<file path="src/rtl/hex_ascii_pkg.sv">
// Shared definitions for the ASCII text emitters.
//   ASCII_*    : character codes used when printing hex words
//   tx_state_e : state encoding of the word-to-text emitter FSM
package hex_ascii_pkg;

  localparam logic [7:0] ASCII_0  = 8'h30;
  localparam logic [7:0] ASCII_X  = 8'h78;
  localparam logic [7:0] ASCII_CR = 8'h0D;
  localparam logic [7:0] ASCII_LF = 8'h0A;
  localparam logic [7:0] ASCII_UA = 8'h41;
  localparam logic [7:0] ASCII_LA = 8'h61;

  typedef enum logic [2:0] {
    ST_IDLE,
    ST_PFX0,
    ST_PFX1,
    ST_DIG,
    ST_CR,
    ST_LF
  } tx_state_e;

endpackage

</file>
<file path="src/rtl/hex_nibble_ascii.sv">
// Combinational single-nibble to ASCII hex digit converter.
//   in    : 4-bit nibble
//   lower : 1 = 'a'-'f', 0 = 'A'-'F'
//   out   : ASCII code of the digit
module hex_nibble_ascii
  import hex_ascii_pkg::*;
(
  input  logic [3:0] in,
  input  logic       lower,
  output logic [7:0] out
);

  always_comb begin
    if (in < 4'd10) begin
      out = ASCII_0 + {4'h0, in};
    end else begin
      out = (lower ? ASCII_LA : ASCII_UA) + {4'h0, in} - 8'd10;
    end
  end

endmodule

</file>
<file path="src/rtl/hex_word_to_ascii_tx.sv">
// Streams a DATA_W-bit value as ASCII hex text, one character per handshake,
// with optional "0x" prefix, optional CR/LF terminator, selectable digit case
// and leading-zero suppression.
//   clk, rst_n            : clock, asynchronous active-low reset
//   in_valid/in_ready     : value handshake (in_data, in_lower, in_zsup sampled at accept)
//   out_valid/out_ready   : character handshake (out_char, out_last)
//   busy                  : word accepted and not yet fully emitted
module hex_word_to_ascii_tx
  import hex_ascii_pkg::*;
#(
  parameter int DATA_W    = 32,
  parameter int PREFIX_EN = 1,
  parameter int TERM_EN   = 1
) (
  input  logic              clk,
  input  logic              rst_n,
  input  logic              in_valid,
  output logic              in_ready,
  input  logic [DATA_W-1:0] in_data,
  input  logic              in_lower,
  input  logic              in_zsup,
  output logic              out_valid,
  input  logic              out_ready,
  output logic [7:0]        out_char,
  output logic              out_last,
  output logic              busy
);

  localparam int NIB   = DATA_W / 4;
  localparam int IDX_W = (NIB > 1) ? $clog2(NIB) : 1;

  tx_state_e         state, state_nxt;
  logic [DATA_W-1:0] data_q, data_nxt;
  logic              lower_q, lower_nxt;
  logic [IDX_W-1:0]  idx, idx_nxt, lz_idx;
  logic              accept, hs;
  logic [3:0]        nib_sel;
  logic [7:0]        nib_char;
  logic [7:0]        char_nxt;
  logic              valid_nxt, last_nxt, ready_nxt, busy_nxt;

  assign accept = in_valid & in_ready;
  assign hs     = out_valid & out_ready;

  // Highest nonzero nibble of the offered value; 0 when the value is zero,
  // so a zero word still prints a single '0'.
  always_comb begin
    lz_idx = '0;
    for (int unsigned i = 0; i < NIB; i++) begin
      if (in_data[4*i +: 4] != 4'h0) lz_idx = IDX_W'(i);
    end
  end

  // Next-state logic, including capture register and digit counter.
  always_comb begin
    state_nxt = state;
    data_nxt  = data_q;
    lower_nxt = lower_q;
    idx_nxt   = idx;
    case (state)
      ST_IDLE: begin
        if (accept) begin
          data_nxt  = in_data;
          lower_nxt = in_lower;
          idx_nxt   = in_zsup ? lz_idx : IDX_W'(NIB - 1);
          state_nxt = (PREFIX_EN != 0) ? ST_PFX0 : ST_DIG;
        end
      end
      ST_PFX0: if (hs) state_nxt = ST_PFX1;
      ST_PFX1: if (hs) state_nxt = ST_DIG;
      ST_DIG: begin
        if (hs) begin
          if (idx == '0) begin
            state_nxt = (TERM_EN != 0) ? ST_CR : ST_IDLE;
          end else begin
            idx_nxt = idx - IDX_W'(1);
          end
        end
      end
      ST_CR:   if (hs) state_nxt = ST_LF;
      ST_LF:   if (hs) state_nxt = ST_IDLE;
      default: state_nxt = ST_IDLE;
    endcase
  end

  // Outputs are registered, so the character is derived from the next state
  // and next digit index; while stalled these equal the current ones and the
  // registered character stays put.
  assign nib_sel = 4'(data_nxt >> {idx_nxt, 2'b00});

  hex_nibble_ascii u_nib (
    .in    (nib_sel),
    .lower (lower_nxt),
    .out   (nib_char)
  );

  always_comb begin
    valid_nxt = (state_nxt != ST_IDLE);
    busy_nxt  = (state_nxt != ST_IDLE);
    ready_nxt = (state_nxt == ST_IDLE);
    char_nxt  = out_char;
    last_nxt  = 1'b0;
    case (state_nxt)
      ST_PFX0: char_nxt = ASCII_0;
      ST_PFX1: char_nxt = ASCII_X;
      ST_DIG: begin
        char_nxt = nib_char;
        last_nxt = (TERM_EN == 0) && (idx_nxt == '0);
      end
      ST_CR:   char_nxt = ASCII_CR;
      ST_LF: begin
        char_nxt = ASCII_LF;
        last_nxt = 1'b1;
      end
      default: char_nxt = out_char;
    endcase
  end

  always_ff @(posedge clk or negedge rst_n) begin
    if (!rst_n) begin
      state     <= ST_IDLE;
      data_q    <= '0;
      lower_q   <= 1'b0;
      idx       <= '0;
      out_valid <= 1'b0;
      out_char  <= 8'h00;
      out_last  <= 1'b0;
      in_ready  <= 1'b0;
      busy      <= 1'b0;
    end else begin
      state     <= state_nxt;
      data_q    <= data_nxt;
      lower_q   <= lower_nxt;
      idx       <= idx_nxt;
      out_valid <= valid_nxt;
      out_char  <= char_nxt;
      out_last  <= last_nxt;
      in_ready  <= ready_nxt;
      busy      <= busy_nxt;
    end
  end

endmodule

</file>
<file path="config.mk">
export PLATFORM = asap7
export DESIGN_NAME = hex_word_to_ascii_tx
export DESIGN_NICKNAME = d
export VERILOG_FILES = /design/src/rtl/hex_ascii_pkg.sv /design/src/rtl/hex_nibble_ascii.sv /design/src/rtl/hex_word_to_ascii_tx.sv
export SDC_FILE = /design/constraint.sdc
export NUM_CORES = 1
export LEC_CHECK = 0
export BUFFER_PORTS_ARGS = -buffer_cell BUFx4_ASAP7_75t_R
export CAP_MARGIN = 40
export CORE_ASPECT_RATIO = 0.6
export CORE_MARGIN = 1
export CORE_UTILIZATION = 45
export CORNER = BC
export CTS_CLUSTER_SIZE = 14
export DETAILED_ROUTE_END_ITERATION = 7
export GPL_ROUTABILITY_DRIVEN = 0
export PLACE_DENSITY = 0.71
export SLEW_MARGIN = 20
export SYNTH_ARGS = -nofsm -noshare
export SYNTH_HDL_FRONTEND = slang
export SYNTH_SLANG_ARGS = --single-unit
</file>
<file path="constraint.sdc">
# times in ps, capacitances in fF
create_clock -name clk -period 820 [get_ports clk]
set_input_delay 82 -clock clk [delete_from_list [all_inputs] [get_ports clk]]
set_output_delay 82 -clock clk [all_outputs]
set_load 0.5 [all_outputs]
</file>
-- After elaboration in Yosys (flattened, before gate mapping)
Cells that the tools add are included.
- flip-flop bits (word level): 50
- input bits: 38
- output and inout port bits: 12
- logic and storage cells: 66
- $add $sub $neg: 4
- order comparisons: 1
- eq/ne operators: 10
- shift operators: 1
- mux-type cells: 28
- bitwise operators: 2
- reduce and logical (&&, ||, !) cells: 12
- operator list (cell ; number):
    two-way mux 32 bit ; 2
    two-way mux 3 bit ; 16
    case mux 8 bit (5 select lines) ; 1
    right shift 32 x 5 -> 4 bit ; 1
    nonzero test 4 bit ; 7
    case mux 3 bit (6 select lines) ; 1
    equality test 3 x 2 -> 1 bit, second input constant ; 4
    equality test 3 bit, second input constant ; 4
    logical NOT 3 bit ; 3
    adder 8 x 4 -> 8 bit ; 1
    two-way mux 8 bit ; 1
    subtractor 8 x 4 -> 8 bit, second input constant ; 1
    adder 6 x 4 -> 7 bit, first input constant ; 1
    equality test 3 x 1 -> 1 bit, second input constant ; 2
    two-way mux 6 bit ; 1
    case mux 3 bit (2 select lines) ; 1
    nonzero test 5 bit ; 1
    less-than comparator 4 bit, second input constant ; 1
    two-way mux 1 bit ; 4
    nonzero test 3 bit ; 1
    subtractor 3 x 1 -> 3 bit, second input constant ; 1
    AND 1 bit ; 2
    two-way mux 2 bit ; 1

-- Logic depth before layout (Yosys ltp)
Gate-level depths: netlist of the first run.
- depth after elaboration: 16
- gate-level depth with buffers: 12
- gate-level depth less buffers: 9

-- Hierarchy
A second synthesis of the first run with hierarchy kept.
- cell total of the unflattened synthesis: 305
- area total of the unflattened synthesis: 42.617 µm²
- by module, submodules not included (module ; instances ; cells each ; area each (µm²) ; sequential area each (µm²)):
    hex_word_to_ascii_tx ; 1 ; 291 ; 41.334 ; 18.954
    hex_nibble_ascii ; 1 ; 14 ; 1.283 ; 0.000

-- Least setup slack after synthesis of the first run
Ideal clock, no wire load.
- path kind: input port to flip-flop
- from: input in_data[20]
- to: register out_char[4]
- library setup time: 5.9 ps
- data arrival time: 344.6 ps
- path slack: 469.5 ps
- cell stages on the path: 11
- buffers on the path: 2
- cells stage by stage: OR4x1 > OR5x1 > OR4x1 > AO32x1 > BUFx6f > OA21x2 > OA211x2 > OR4x1 > BUFx6f > AO211x2 > OA211x2
- longest elaborated chain between the ends: 12
- elaborated cells between the ends (all ways): 16
- those cells by class: add/sub: 3; order compare: 1; shift: 1; mux: 10; reduce/logical: 1
- RTL lines (element ; RTL line ; source):
    start: declaration ; hex_word_to_ascii_tx.sv:19 ; input logic [DATA_W-1:0] in_data,
    nonzero test 4 bit (*) ; hex_word_to_ascii_tx.sv:50 ; if (in_data[4*i +: 4] != 4'h0) lz_idx = IDX_W'(i);
    two-way mux 3 bit (*) (3 in a row) ; hex_word_to_ascii_tx.sv:50 ;
    two-way mux 3 bit (*) ; hex_word_to_ascii_tx.sv:65 ; idx_nxt = in_zsup ? lz_idx : IDX_W'(NIB - 1);
    two-way mux 3 bit (*) ; hex_word_to_ascii_tx.sv:62 ; if (accept) begin
    case mux 3 bit (2 select lines) (*) ; hex_word_to_ascii_tx.sv:60 ; case (state)
    net idx_nxt[2] ; hex_word_to_ascii_tx.sv:35 ; logic [IDX_W-1:0] idx, idx_nxt, lz_idx;
    right shift 32 x 5 -> 4 bit (*) ; hex_word_to_ascii_tx.sv:89 ; assign nib_sel = 4'(data_nxt >> {idx_nxt, 2'b00});
    adder 8 x 4 -> 8 bit ; hex_nibble_ascii.sv:17 ; out = (lower ? ASCII_LA : ASCII_UA) + {4'h0, in} - 8'd10;
    subtractor 8 x 4 -> 8 bit ; hex_nibble_ascii.sv:17 ;
    two-way mux 8 bit (*) ; hex_nibble_ascii.sv:14 ; if (in < 4'd10) begin
    case mux 8 bit (5 select lines) (*) ; hex_word_to_ascii_tx.sv:103 ; case (state_nxt)
    end signal: assignment ; hex_word_to_ascii_tx.sv:136 ; out_char <= char_nxt;
    end: declaration ; hex_word_to_ascii_tx.sv:24 ; output logic [7:0] out_char,
Mark *: on every way through the listed nets, which the timed path passes. The rest lies on a longest branch.
A chain may end at the register's enable or synchronous reset.

-- Final worst setup path of the first run
- from: input in_data[24]
- to: register out_char[4]
- longest elaborated chain between the ends: 11
- elaborated cells between the ends (all ways): 15
- those cells by class: add/sub: 3; order compare: 1; shift: 1; mux: 9; reduce/logical: 1
- RTL lines (element ; RTL line):
    nonzero test 4 bit ; hex_word_to_ascii_tx.sv:50
    two-way mux 3 bit (2 in a row) ; hex_word_to_ascii_tx.sv:50
    two-way mux 3 bit ; hex_word_to_ascii_tx.sv:65
    two-way mux 3 bit ; hex_word_to_ascii_tx.sv:62
    case mux 3 bit (2 select lines) ; hex_word_to_ascii_tx.sv:60
    right shift 32 x 5 -> 4 bit (*) ; hex_word_to_ascii_tx.sv:89
    adder 8 x 4 -> 8 bit ; hex_nibble_ascii.sv:17
    subtractor 8 x 4 -> 8 bit ; hex_nibble_ascii.sv:17
    two-way mux 8 bit (*) ; hex_nibble_ascii.sv:14
    case mux 8 bit (5 select lines) (*) ; hex_word_to_ascii_tx.sv:103
Mark *: on every way between the ends. The rest lies on a longest branch, timed or not.

==> results of run 1 <==
-- placed cells by master, fill, tap and decap left out, types with 9 or more instances in the layout --
cell type,count
AO21x1,14
BUFx4,53
DFFASRHQNx1,49
INVx1,31
NAND2x1,35
NAND3x1,13
NOR2x1,11
OA21x2,38
OAI21x1,9
OR3x1,9
OR4x1,11
TIEHIx1,49
-- worst max-delay path, stage by stage --
cell and delay, ps:
BUFx4 17, OR4x1 32, INVx1 8, AND4x1 25, AOI221x1 84, AND2x2 53
OA211x2 27, OR4x1 46, AO211x2 25, OA211x2 26
-- where the power goes --
part / internal (mW) / switching (mW)
Sequential: 0.158 / 0.0270
Combinational: 0.189 / 0.210
Clock: 0.0338 / 0.0297
-- cells by family after synthesis --
| family | count (synthesis) |
|---|---|
| flip-flops | 49 |
| AND/OR/NAND/NOR | 104 |
| AO/OA/AOI/OAI | 100 |
| other | 2 |
| buffers and inverters | 51 |
-- cell usage after synthesis, drive strengths merged (2+ instances only) --
master	n
AND2	6
AND3	4
AND4	2
AO21	14
AO211	2
AO221	2
AO31	3
AO33	4
AOI21	7
AOI211	4
AOI22	4
AOI221	2
BUF	20
DFFASRHQN	49
INV	31
NAND2	36
NAND3	13
NOR2	11
NOR3	2
OA21	38
OA211	8
OAI21	9
OR2	6
OR3	10
OR4	11
OR5	2
-- cell type report --
type	count	area [µm²]	area share
multi-input cells	204	22.57	0.4262
flip-flops and latches	49	18.57	0.3508
repair buffers	50	5.540	0.1046
tie cells	50	2.187	0.04130
well taps	56	1.633	0.03084
inverters	31	1.356	0.02561
clock buffers	8	1.094	0.02065
-- sequential cells by signal, indices dropped and copies added (netlist names) --
name	count
in_ready	1
lower_q	1
data_q	32
busy	1
out_last	1
state	3
idx	3
out_char	7
-- final timing paths --
kind / start / slack, ps / endpoint / cells after the start
worst max-delay path: in_data[24] / 428 / out_char[4] / 10
worst min-delay path: out_char[2] / 39 / out_char[2] / 1
worst max register to register: idx[0] / 430 / out_char[4] / 9
worst min register to register: out_char[2] / 39 / out_char[2] / 1
max in group asynchronous: rst_n / 742 / data_q[21] / 1
min in group asynchronous: rst_n / 49 / data_q[14] / 1
-- per-layer routing --
| metal | track usage | share of wire | routed length [µm] |
|---|---|---|---|
| M7 | 0 | 0 | 0 |
| M6 | 0 | 0 | 0 |
| M5 | 0.01871 | 0.026 | 25 |
| M4 | 0.02611 | 0.13 | 123 |
| M3 | 0.1350 | 0.40 | 383 |
| M2 | 0.2412 | 0.44 | 414 |
-- metrics by stage --
step	instances	hold WS, ps	setup WS (ps)
after CTS	448	38.67	431.4
after floorplan	354	37.23	469.5
after global placement	438	38.76	392.6
after global routing	448	39.92	421.7
after detailed placement	440	38.56	385.3
final	448	38.73	428.1
==> impl_metrics.py, run 1 <==
metrics = {
    "place": {
        "place_area_um2": 51.86,
        "io_buffer_count": 48,
        "dpl.hpwl_um": 735.1,
    },
    "sta": {
        "finalSetupViolations": 0,
        "fin_setup_tns_ps": 0,
        "rsz0062_at_grt": "false",
        "fin_crit_ps": 391.9,
        "clock.fmax_mhz": 2552,
        "post-route-period-util": 0.4779,
        "worstMarginPinSlew_ps": 184.8,
        "finClkSkew_ps": 2.729,
        "max-slew-margin-rel": 0.4225,
        "maxSlewViolCount": 0,
        "hold_violations": 0,
    },
    "power": {
        "power.total_uw": 648.2,
        "ir_worst_vdd_mv": 2.546,
        "cellPowerDensity_nw_per_um2": 12240,
        "power_leakage_nw": 27.91,
    },
    "setup_path": {
        "critPathArrivalTime_ps": 433,
        "crit_required_ps": 861,
        "endpoint_kind": "flip-flop",
        "criticalPathCategory": "in -> reg",
        "crit_path_max_fanout": 14,
        "crit_path_start_kind": "input port",
    },
    "yosys": {
        "yosys.area_share.adder": 0,
        "synth-warning-count": 1,
        "synth_top_area_cell": "DFFASRHQNx1",
        "synth.top_cell.area_share": 0.4203,
        "yosysUniqueCellTypes": 35,
        "synth_compound_area_frac": 0.2722,
        "syn_inst": 306,
        "synth-seq-cells": 49,
        "synth.avg_cell_area_um2": 0.1444,
        "synth_comb_area_leader": "compound AO/OA/AOI/OAI gates",
        "synthXorXnorAreaFrac": 0,
        "synth_top_flop_cell": "DFFASRHQNx1",
        "synth_async_sr_flop_share": 1.000,
        "synthSimpleGateAreaFrac": 0.2382,
        "yosysSeqAreaShare": 0.4203,
        "syn_area_um2": 44.19,
        "yosys-top-cells-area": "DFFASRHQNx1 (42%), OA21x2 (8.8%), NAND2x1 (6.9%), NAND3x1 (4.7%), INVx1 (3.1%)",
    },
    "route": {
        "post-route-drc-count": 0,
        "vias": 3261,
        "wl_um": 946,
        "first_pass_iters": 4,
        "first_iter_violations": 74,
        "drtAntennaViolNets": 0,
        "viasPerCell": 7.279,
        "wl_per_cell_um": 2.112,
    },
    "final_layout": {
        "nNetsFinal": 429,
        "design_area_um2": 52.95,
        "antennaDiodeCount": 0,
        "post-route-util": 0.5496,
        "drive_above_1_share": 0.3265,
        "syn_to_final_growth_pct": 19.83,
        "fillers": 485,
    },
    "clocking": {
        "clock-root-buffer": "BUFx4",
        "cts_tree": "done",
        "cts_buffer_depth": 2,
        "cts_buffers": 5,
        "hold_buffers": 0,
        "clkTransAtPathRegs_ps": 21,
        "insertion_delay_ps": 44,
        "cts-resized-gates": 0,
        "cts.sinks": 49,
        "htreeDepth": 2,
        "postCtsSetupBuffers": 0,
    },
    "floorplan": {
        "start_util": 0.4587,
        "core-area_um2": 96.34,
        "dieArea_um2": 143.1,
        "rows": 28,
        "io_pins": 50,
        "die-height_um": 9.676,
        "die_w_um": 14.79,
    },
    "status": {
        "outcome": "finished, final reports clean",
    },
    "global_route": {
        "grt_pass1_vias": 2927,
        "grt_util_all_layers": 0.08537,
        "grt_pass1_wl_um": 1512,
        "grt_max_degree": 50,
        "gr-total-overflow": 0,
    },
    "flow_run": {
        "drv_cap": 0,
    },
    "min_path": {
        "hold_class": "reg -> reg",
    },
}
No activity file was read; power rests on OpenSTA's default activity.
==> run 2, diff against run 1 <==
Clock period 820 ps to 410 ps, I/O delays scaled along.
==> impl_metrics.py, run 2 (synthesis results as in run 1) <==
metrics = {
    "clocking": {
        "postCtsSetupBuffers": 0,
        "cts_buffer_depth": 2,
        "hold_buffers": 0,
        "clock-root-buffer": "BUFx4",
        "cts.sinks": 49,
        "cts_tree": "done",
        "insertion_delay_ps": 43,
        "cts_buffers": 5,
        "clkTransAtPathRegs_ps": 20,
        "htreeDepth": 2,
        "cts-resized-gates": 0,
    },
    "final_layout": {
        "final_common_cell": "BUFx4",
        "largest_register": "data_q",
        "final_cell_mix": "BUFx4 (53), DFFASRHQNx1 (49), TIEHIx1 (49), OA21x2 (38), NAND2x1 (35)",
        "design_area_um2": 52.42,
        "largest_reg_flops": 32,
        "drive_above_1_share": 0.3299,
        "syn_to_final_growth_pct": 18.61,
        "biggestRegsByFlops": "data_q (32), out_char (7)",
        "antennaDiodeCount": 0,
        "nNetsFinal": 431,
        "final_cells": 450,
    },
    "global_route": {
        "use_m2": 0.2391,
        "gr-usage-m3": 0.1339,
        "grt_max_degree": 50,
        "gr-total-overflow": 0,
        "grt_util_m4": 0.02583,
        "grt_util_all_layers": 0.08459,
        "grt_pass1_wl_um": 1467,
        "grt-busiest-layer": "M2",
        "grt_pass1_vias": 2839,
    },
    "place": {
        "dp_cells": 442,
        "place_area_um2": 51.69,
        "io_buffer_count": 48,
        "dp_slack_ps": 58.28,
        "dpl.hpwl_um": 730.3,
    },
    "setup_path": {
        "criticalPathCategory": "reg -> reg",
        "endpoint_kind": "flip-flop",
        "slowest_delay_ps": 61,
        "slowest_stage": "DFFASRHQNx1",
        "crit_path_max_fanout": 41,
        "critPathArrivalTime_ps": 385,
        "crit_chain": "NAND3x1, OR3x2, BUFx6f, NAND2x1, OA21x2, NAND3x1, OA211x2, OR4x1, AO211x2, OA211x2",
        "crit_required_ps": 452,
        "crit_path_start_kind": "flip-flop",
    },
    "floorplan": {
        "die_w_um": 14.79,
        "dieArea_um2": 143.1,
        "rows": 28,
        "start_util": 0.4587,
        "core-area_um2": 96.34,
        "die-height_um": 9.676,
        "io_pins": 50,
    },
    "flow_run": {
        "drv_cap": 0,
    },
    "sta": {
        "hold_violations": 0,
        "max-slew-margin-rel": 0.6547,
        "finalSetupViolations": 0,
        "worstMarginPinSlew_ps": 110.5,
        "fin_crit_ps": 343.6,
        "rsz0062_at_grt": "false",
        "maxSlewViolCount": 0,
        "finClkSkew_ps": 2.650,
        "clock.fmax_mhz": 2911,
        "post-route-period-util": 0.8379,
        "fin_setup_tns_ps": 0,
        "setup_slack_ps": 66.45,
    },
    "route": {
        "first_iter_violations": 139,
        "vias": 3220,
        "drtAntennaViolNets": 0,
        "viasPerCell": 7.156,
        "wl_per_cell_um": 2.078,
        "wl_um": 935,
        "post-route-drc-count": 0,
        "first_pass_iters": 4,
    },
    "status": {
        "outcome": "finished, final reports clean",
    },
    "power": {
        "ir_worst_vdd_mv": 5.249,
        "power_leakage_nw": 26.80,
        "power.total_mw": 1.258,
        "cellPowerDensity_nw_per_um2": 24010,
    },
    "min_path": {
        "hold_class": "in -> async",
    },
}
-- run 2: cell types whose count changed in the layout (fill, tap and decap cells not counted), sizes merged --
cell / change
BUF: +2
-- run 2: critical path, delay by kind of cell (launching register included) --
kind                   cells  cell delay (ps)
and+or+nand+nor            5              132
buffers and inverters      1               25
AOI/OAI and AO/OA          4              100
DFF                        1               61
-- run 2: final timing paths --
kind / end / from / cells after the start / slack (ps)
max: out_char[4] / state[1] / 10 / 66
min: data_q[12] / rst_n / 1 / 4
max reg2reg: out_char[4] / state[1] / 10 / 66
min reg2reg: out_char[6] / out_char[6] / 1 / 39
max in group asynchronous: data_q[21] / rst_n / 1 / 372
min in group clk: data_q[31] / in_data[31] / 2 / 17
-- run 2: per-layer routing --
| metal | share of wire | routed length (µm) |
|---|---|---|
| M5 | 0.027 | 25 |
| M6 | 0 | 0 |
| M4 | 0.11 | 106 |
| M3 | 0.41 | 383 |
| M2 | 0.45 | 419 |
| M7 | 0 | 0 |
-- run 2: power breakdown --
group,switching (mW),internal [mW]
Combinational,0.418,0.375
Clock,0.0562,0.0388
Sequential,0.0539,0.316
Total,0.529,0.730
-- run 2: layout make-up --
cell class                      instances  area, µm²
Tap cell                               56      1.633
Sequential cell                        49      18.57
Clock buffer                            8     0.7290
Inverter                               31      1.356
Fill cell                             508      43.93
Timing Repair Buffer                   52      5.365
Multi-Input combinational cell        204      22.57
Tie cell                               50      2.187
-- run 2: stage by stage --
step / util / hold WS, ps
2_1_floorplan: - / 24.10
3_3_place_gp: 0.5365 / 38.81
3_5_place_dp: 0.5365 / 38.76
4_1_cts: 0.5440 / 12.22
5_1_grt: 0.5440 / 8.237
6_report: 0.5440 / 4.230
==> run 3, diff against run 2 <==
Settings changed: ABC_AREA set to 1, PLACE_DENSITY 0.71 to 0.7.
Clock period 410 ps to 330 ps, I/O delays scaled along.
==> impl_metrics.py, run 3 <==
metrics = {
    "yosys": {
        "syn_inst": 412,
        "yosysUniqueCellTypes": 27,
        "synth.most_common_cell": "INVx1",
        "synth.top_cell.area_share": 0.3780,
        "synthTopCellsByCount": "INVx1 (93), DFFASRHQNx1 (49), NOR2x1 (45)",
        "synth_top_flop_cell": "DFFASRHQNx1",
        "synth_async_sr_flop_share": 1.000,
        "synth.avg_cell_area_um2": 0.1193,
        "synth_top_area_cell": "DFFASRHQNx1",
        "yosysSeqAreaShare": 0.3780,
        "synth-warning-count": 1,
        "syn_area_um2": 49.14,
        "synth-seq-cells": 49,
        "yosys-top-cells-area": "DFFASRHQNx1 (38%), INVx1 (8.3%), NOR2x1 (8.0%), OA21x2 (7.7%), NAND2x1 (7.3%)",
    },
    "final_layout": {
        "largest_reg_flops": 32,
        "fillers": 565,
        "final_common_cell": "INVx1",
        "post-route-util": 0.5530,
        "largest_register": "data_q",
        "antennaDiodeCount": 0,
        "syn_to_final_growth_pct": 18.49,
        "biggestRegsByFlops": "data_q (32), out_char (7)",
        "nNetsFinal": 545,
        "final_cell_mix": "INVx1 (93), BUFx4 (53), DFFASRHQNx1 (49), TIEHIx1 (49), NOR2x1 (45)",
        "drive_above_1_share": 0.2598,
    },
    "global_route": {
        "grt_max_degree": 50,
        "grt_pass1_vias": 3355,
        "grt_util_all_layers": 0.08344,
        "gr-total-overflow": 0,
        "grt_pass1_wl_um": 1638,
    },
    "setup_path": {
        "timing.rr.start": "state[2]",
        "crit_required_ps": 361,
        "crit_path_start_kind": "flip-flop",
        "criticalPathCategory": "reg -> reg",
        "endpoint_kind": "flip-flop",
        "critPathArrivalTime_ps": 336,
        "path_common_cell": "AOI21x1",
        "slowest_stage": "DFFASRHQNx1",
        "critPathLaunch": "state[2]",
        "ff2ff_path_depth": 14,
        "r2r_slack_ps": 24,
        "crit_path_max_fanout": 13,
        "r2r_end": "out_char[4]",
        "slowest_delay_ps": 59,
        "crit_chain": "AND3x1, NOR2x1, NAND2x1, OAI21x1, AOI21x1, BUFx6f, AOI21x1, AOI21x1, NAND2x1, NAND2x2, AOI21x1, NAND2x2, NAND2x2, AOI21x1",
    },
    "floorplan": {
        "rows": 29,
        "core-area_um2": 105.3,
        "start_util": 0.4667,
        "die_w_um": 15.49,
        "dieArea_um2": 156.3,
        "io_pins": 50,
        "die-height_um": 10.09,
    },
    "route": {
        "viasPerCell": 6.309,
        "first_pass_iters": 3,
        "vias": 3571,
        "wl_per_cell_um": 1.823,
        "drtAntennaViolNets": 0,
        "post-route-drc-count": 0,
        "wl_um": 1032,
        "first_iter_violations": 55,
    },
    "clocking": {
        "cts_buffer_depth": 2,
        "insertion_delay_ps": 45,
        "cts.sinks": 49,
        "cts_tree": "done",
        "htreeDepth": 2,
        "cts_buffers": 5,
        "postCtsSetupBuffers": 0,
        "cts-resized-gates": 0,
        "clkTransAtPathRegs_ps": 21,
        "hold_buffers": 0,
        "clock-root-buffer": "BUFx4",
    },
    "sta": {
        "finalSetupViolations": 0,
        "finClkSkew_ps": 3.863,
        "max-slew-margin-rel": 0.6807,
        "fin_setup_tns_ps": 0,
        "hold_slack_ps": 6.015,
        "worstMarginPinSlew_ps": 102.2,
        "post-route-period-util": 0.9263,
        "fin_crit_ps": 305.7,
        "clock.fmax_mhz": 3272,
        "maxSlewViolCount": 0,
        "hold_violations": 0,
        "rsz0062_at_grt": "false",
    },
    "min_path": {
        "min_path_cells": 3,
        "holdPathEnd": "data_q[17]",
        "hold_class": "in -> reg",
        "hold_path_startpoint": "in_data[17]",
    },
    "status": {
        "outcome": "finished, final reports clean",
    },
    "place": {
        "io_buffer_count": 48,
        "dpl.hpwl_um": 814.7,
    },
    "flow_run": {
        "drv_cap": 0,
    },
}
==> run 3: worst max-delay path by stage <==
stage / to / slack, ps / cells past startpoint
after floorplan: out_char[4] / 48 / 15
after global routing: out_char[4] / 17 / 15
after CTS: out_char[4] / 27 / 14
after global placement: out_char[4] / 38 / 14
final: out_char[4] / 24 / 14
after detailed placement: out_char[4] / 32 / 14
==> run 3: metal layers <==
layer  up-vias  part of all wire  track usage  wire, µm
M1        1395                 -            -         -
M2        1936              0.43       0.2092       444
M3         198              0.43       0.1503       447
M4          42              0.10      0.02911       106
M5           0             0.032      0.02026        33
M6           0                 0            0         0
M7           -                 0            0         0
==> run 3: final cells by class <==
class | instances | area (µm²) | area share
inverters | 102 | 4.607 | 0.07914
repair buffers | 56 | 5.642 | 0.09692
clock buffers | 8 | 1.094 | 0.01878
tie cells | 50 | 2.187 | 0.03757
well taps | 58 | 1.691 | 0.02905
multi-input cells | 243 | 24.42 | 0.4195
flip-flops and latches | 49 | 18.57 | 0.3191
==> run 3: cell families (layout without fill, tap and decap cells) <==
| family | count (synthesis) | in the layout | synth area share |
|---|---|---|---|
| other | 2 | 50 | 0.001780 |
| AOI/OAI and AO/OA | 123 | 123 | 0.2626 |
| and+or+nand+nor | 118 | 118 | 0.2279 |
| xor gates and xnor gates | 2 | 2 | 0.006528 |
| DFF | 49 | 49 | 0.3780 |
| buffers and inverters | 118 | 166 | 0.1231 |
==> run 3: stage by stage <==
step	setup WS, ps	cells	instance area [µm²]
6_report	24.33	566	58.22
5_1_grt	16.62	566	58.22
3_3_place_gp	37.88	557	57.05
4_1_cts	27.18	565	58.15
3_5_place_dp	31.52	557	57.05
2_1_floorplan	47.61	460	51.23
==> run 3: worst max-delay path: cells and delay by family, from the launching register on <==
kind	cells	cell delay, ps
compound gates	6	83
buf+inv	1	23
simple gates	7	120
flops	1	59
Power of run 3 is left out: the tool's default activity adds up to more than one toggle a clock period on the data nets, which glitch-free logic cannot reach.
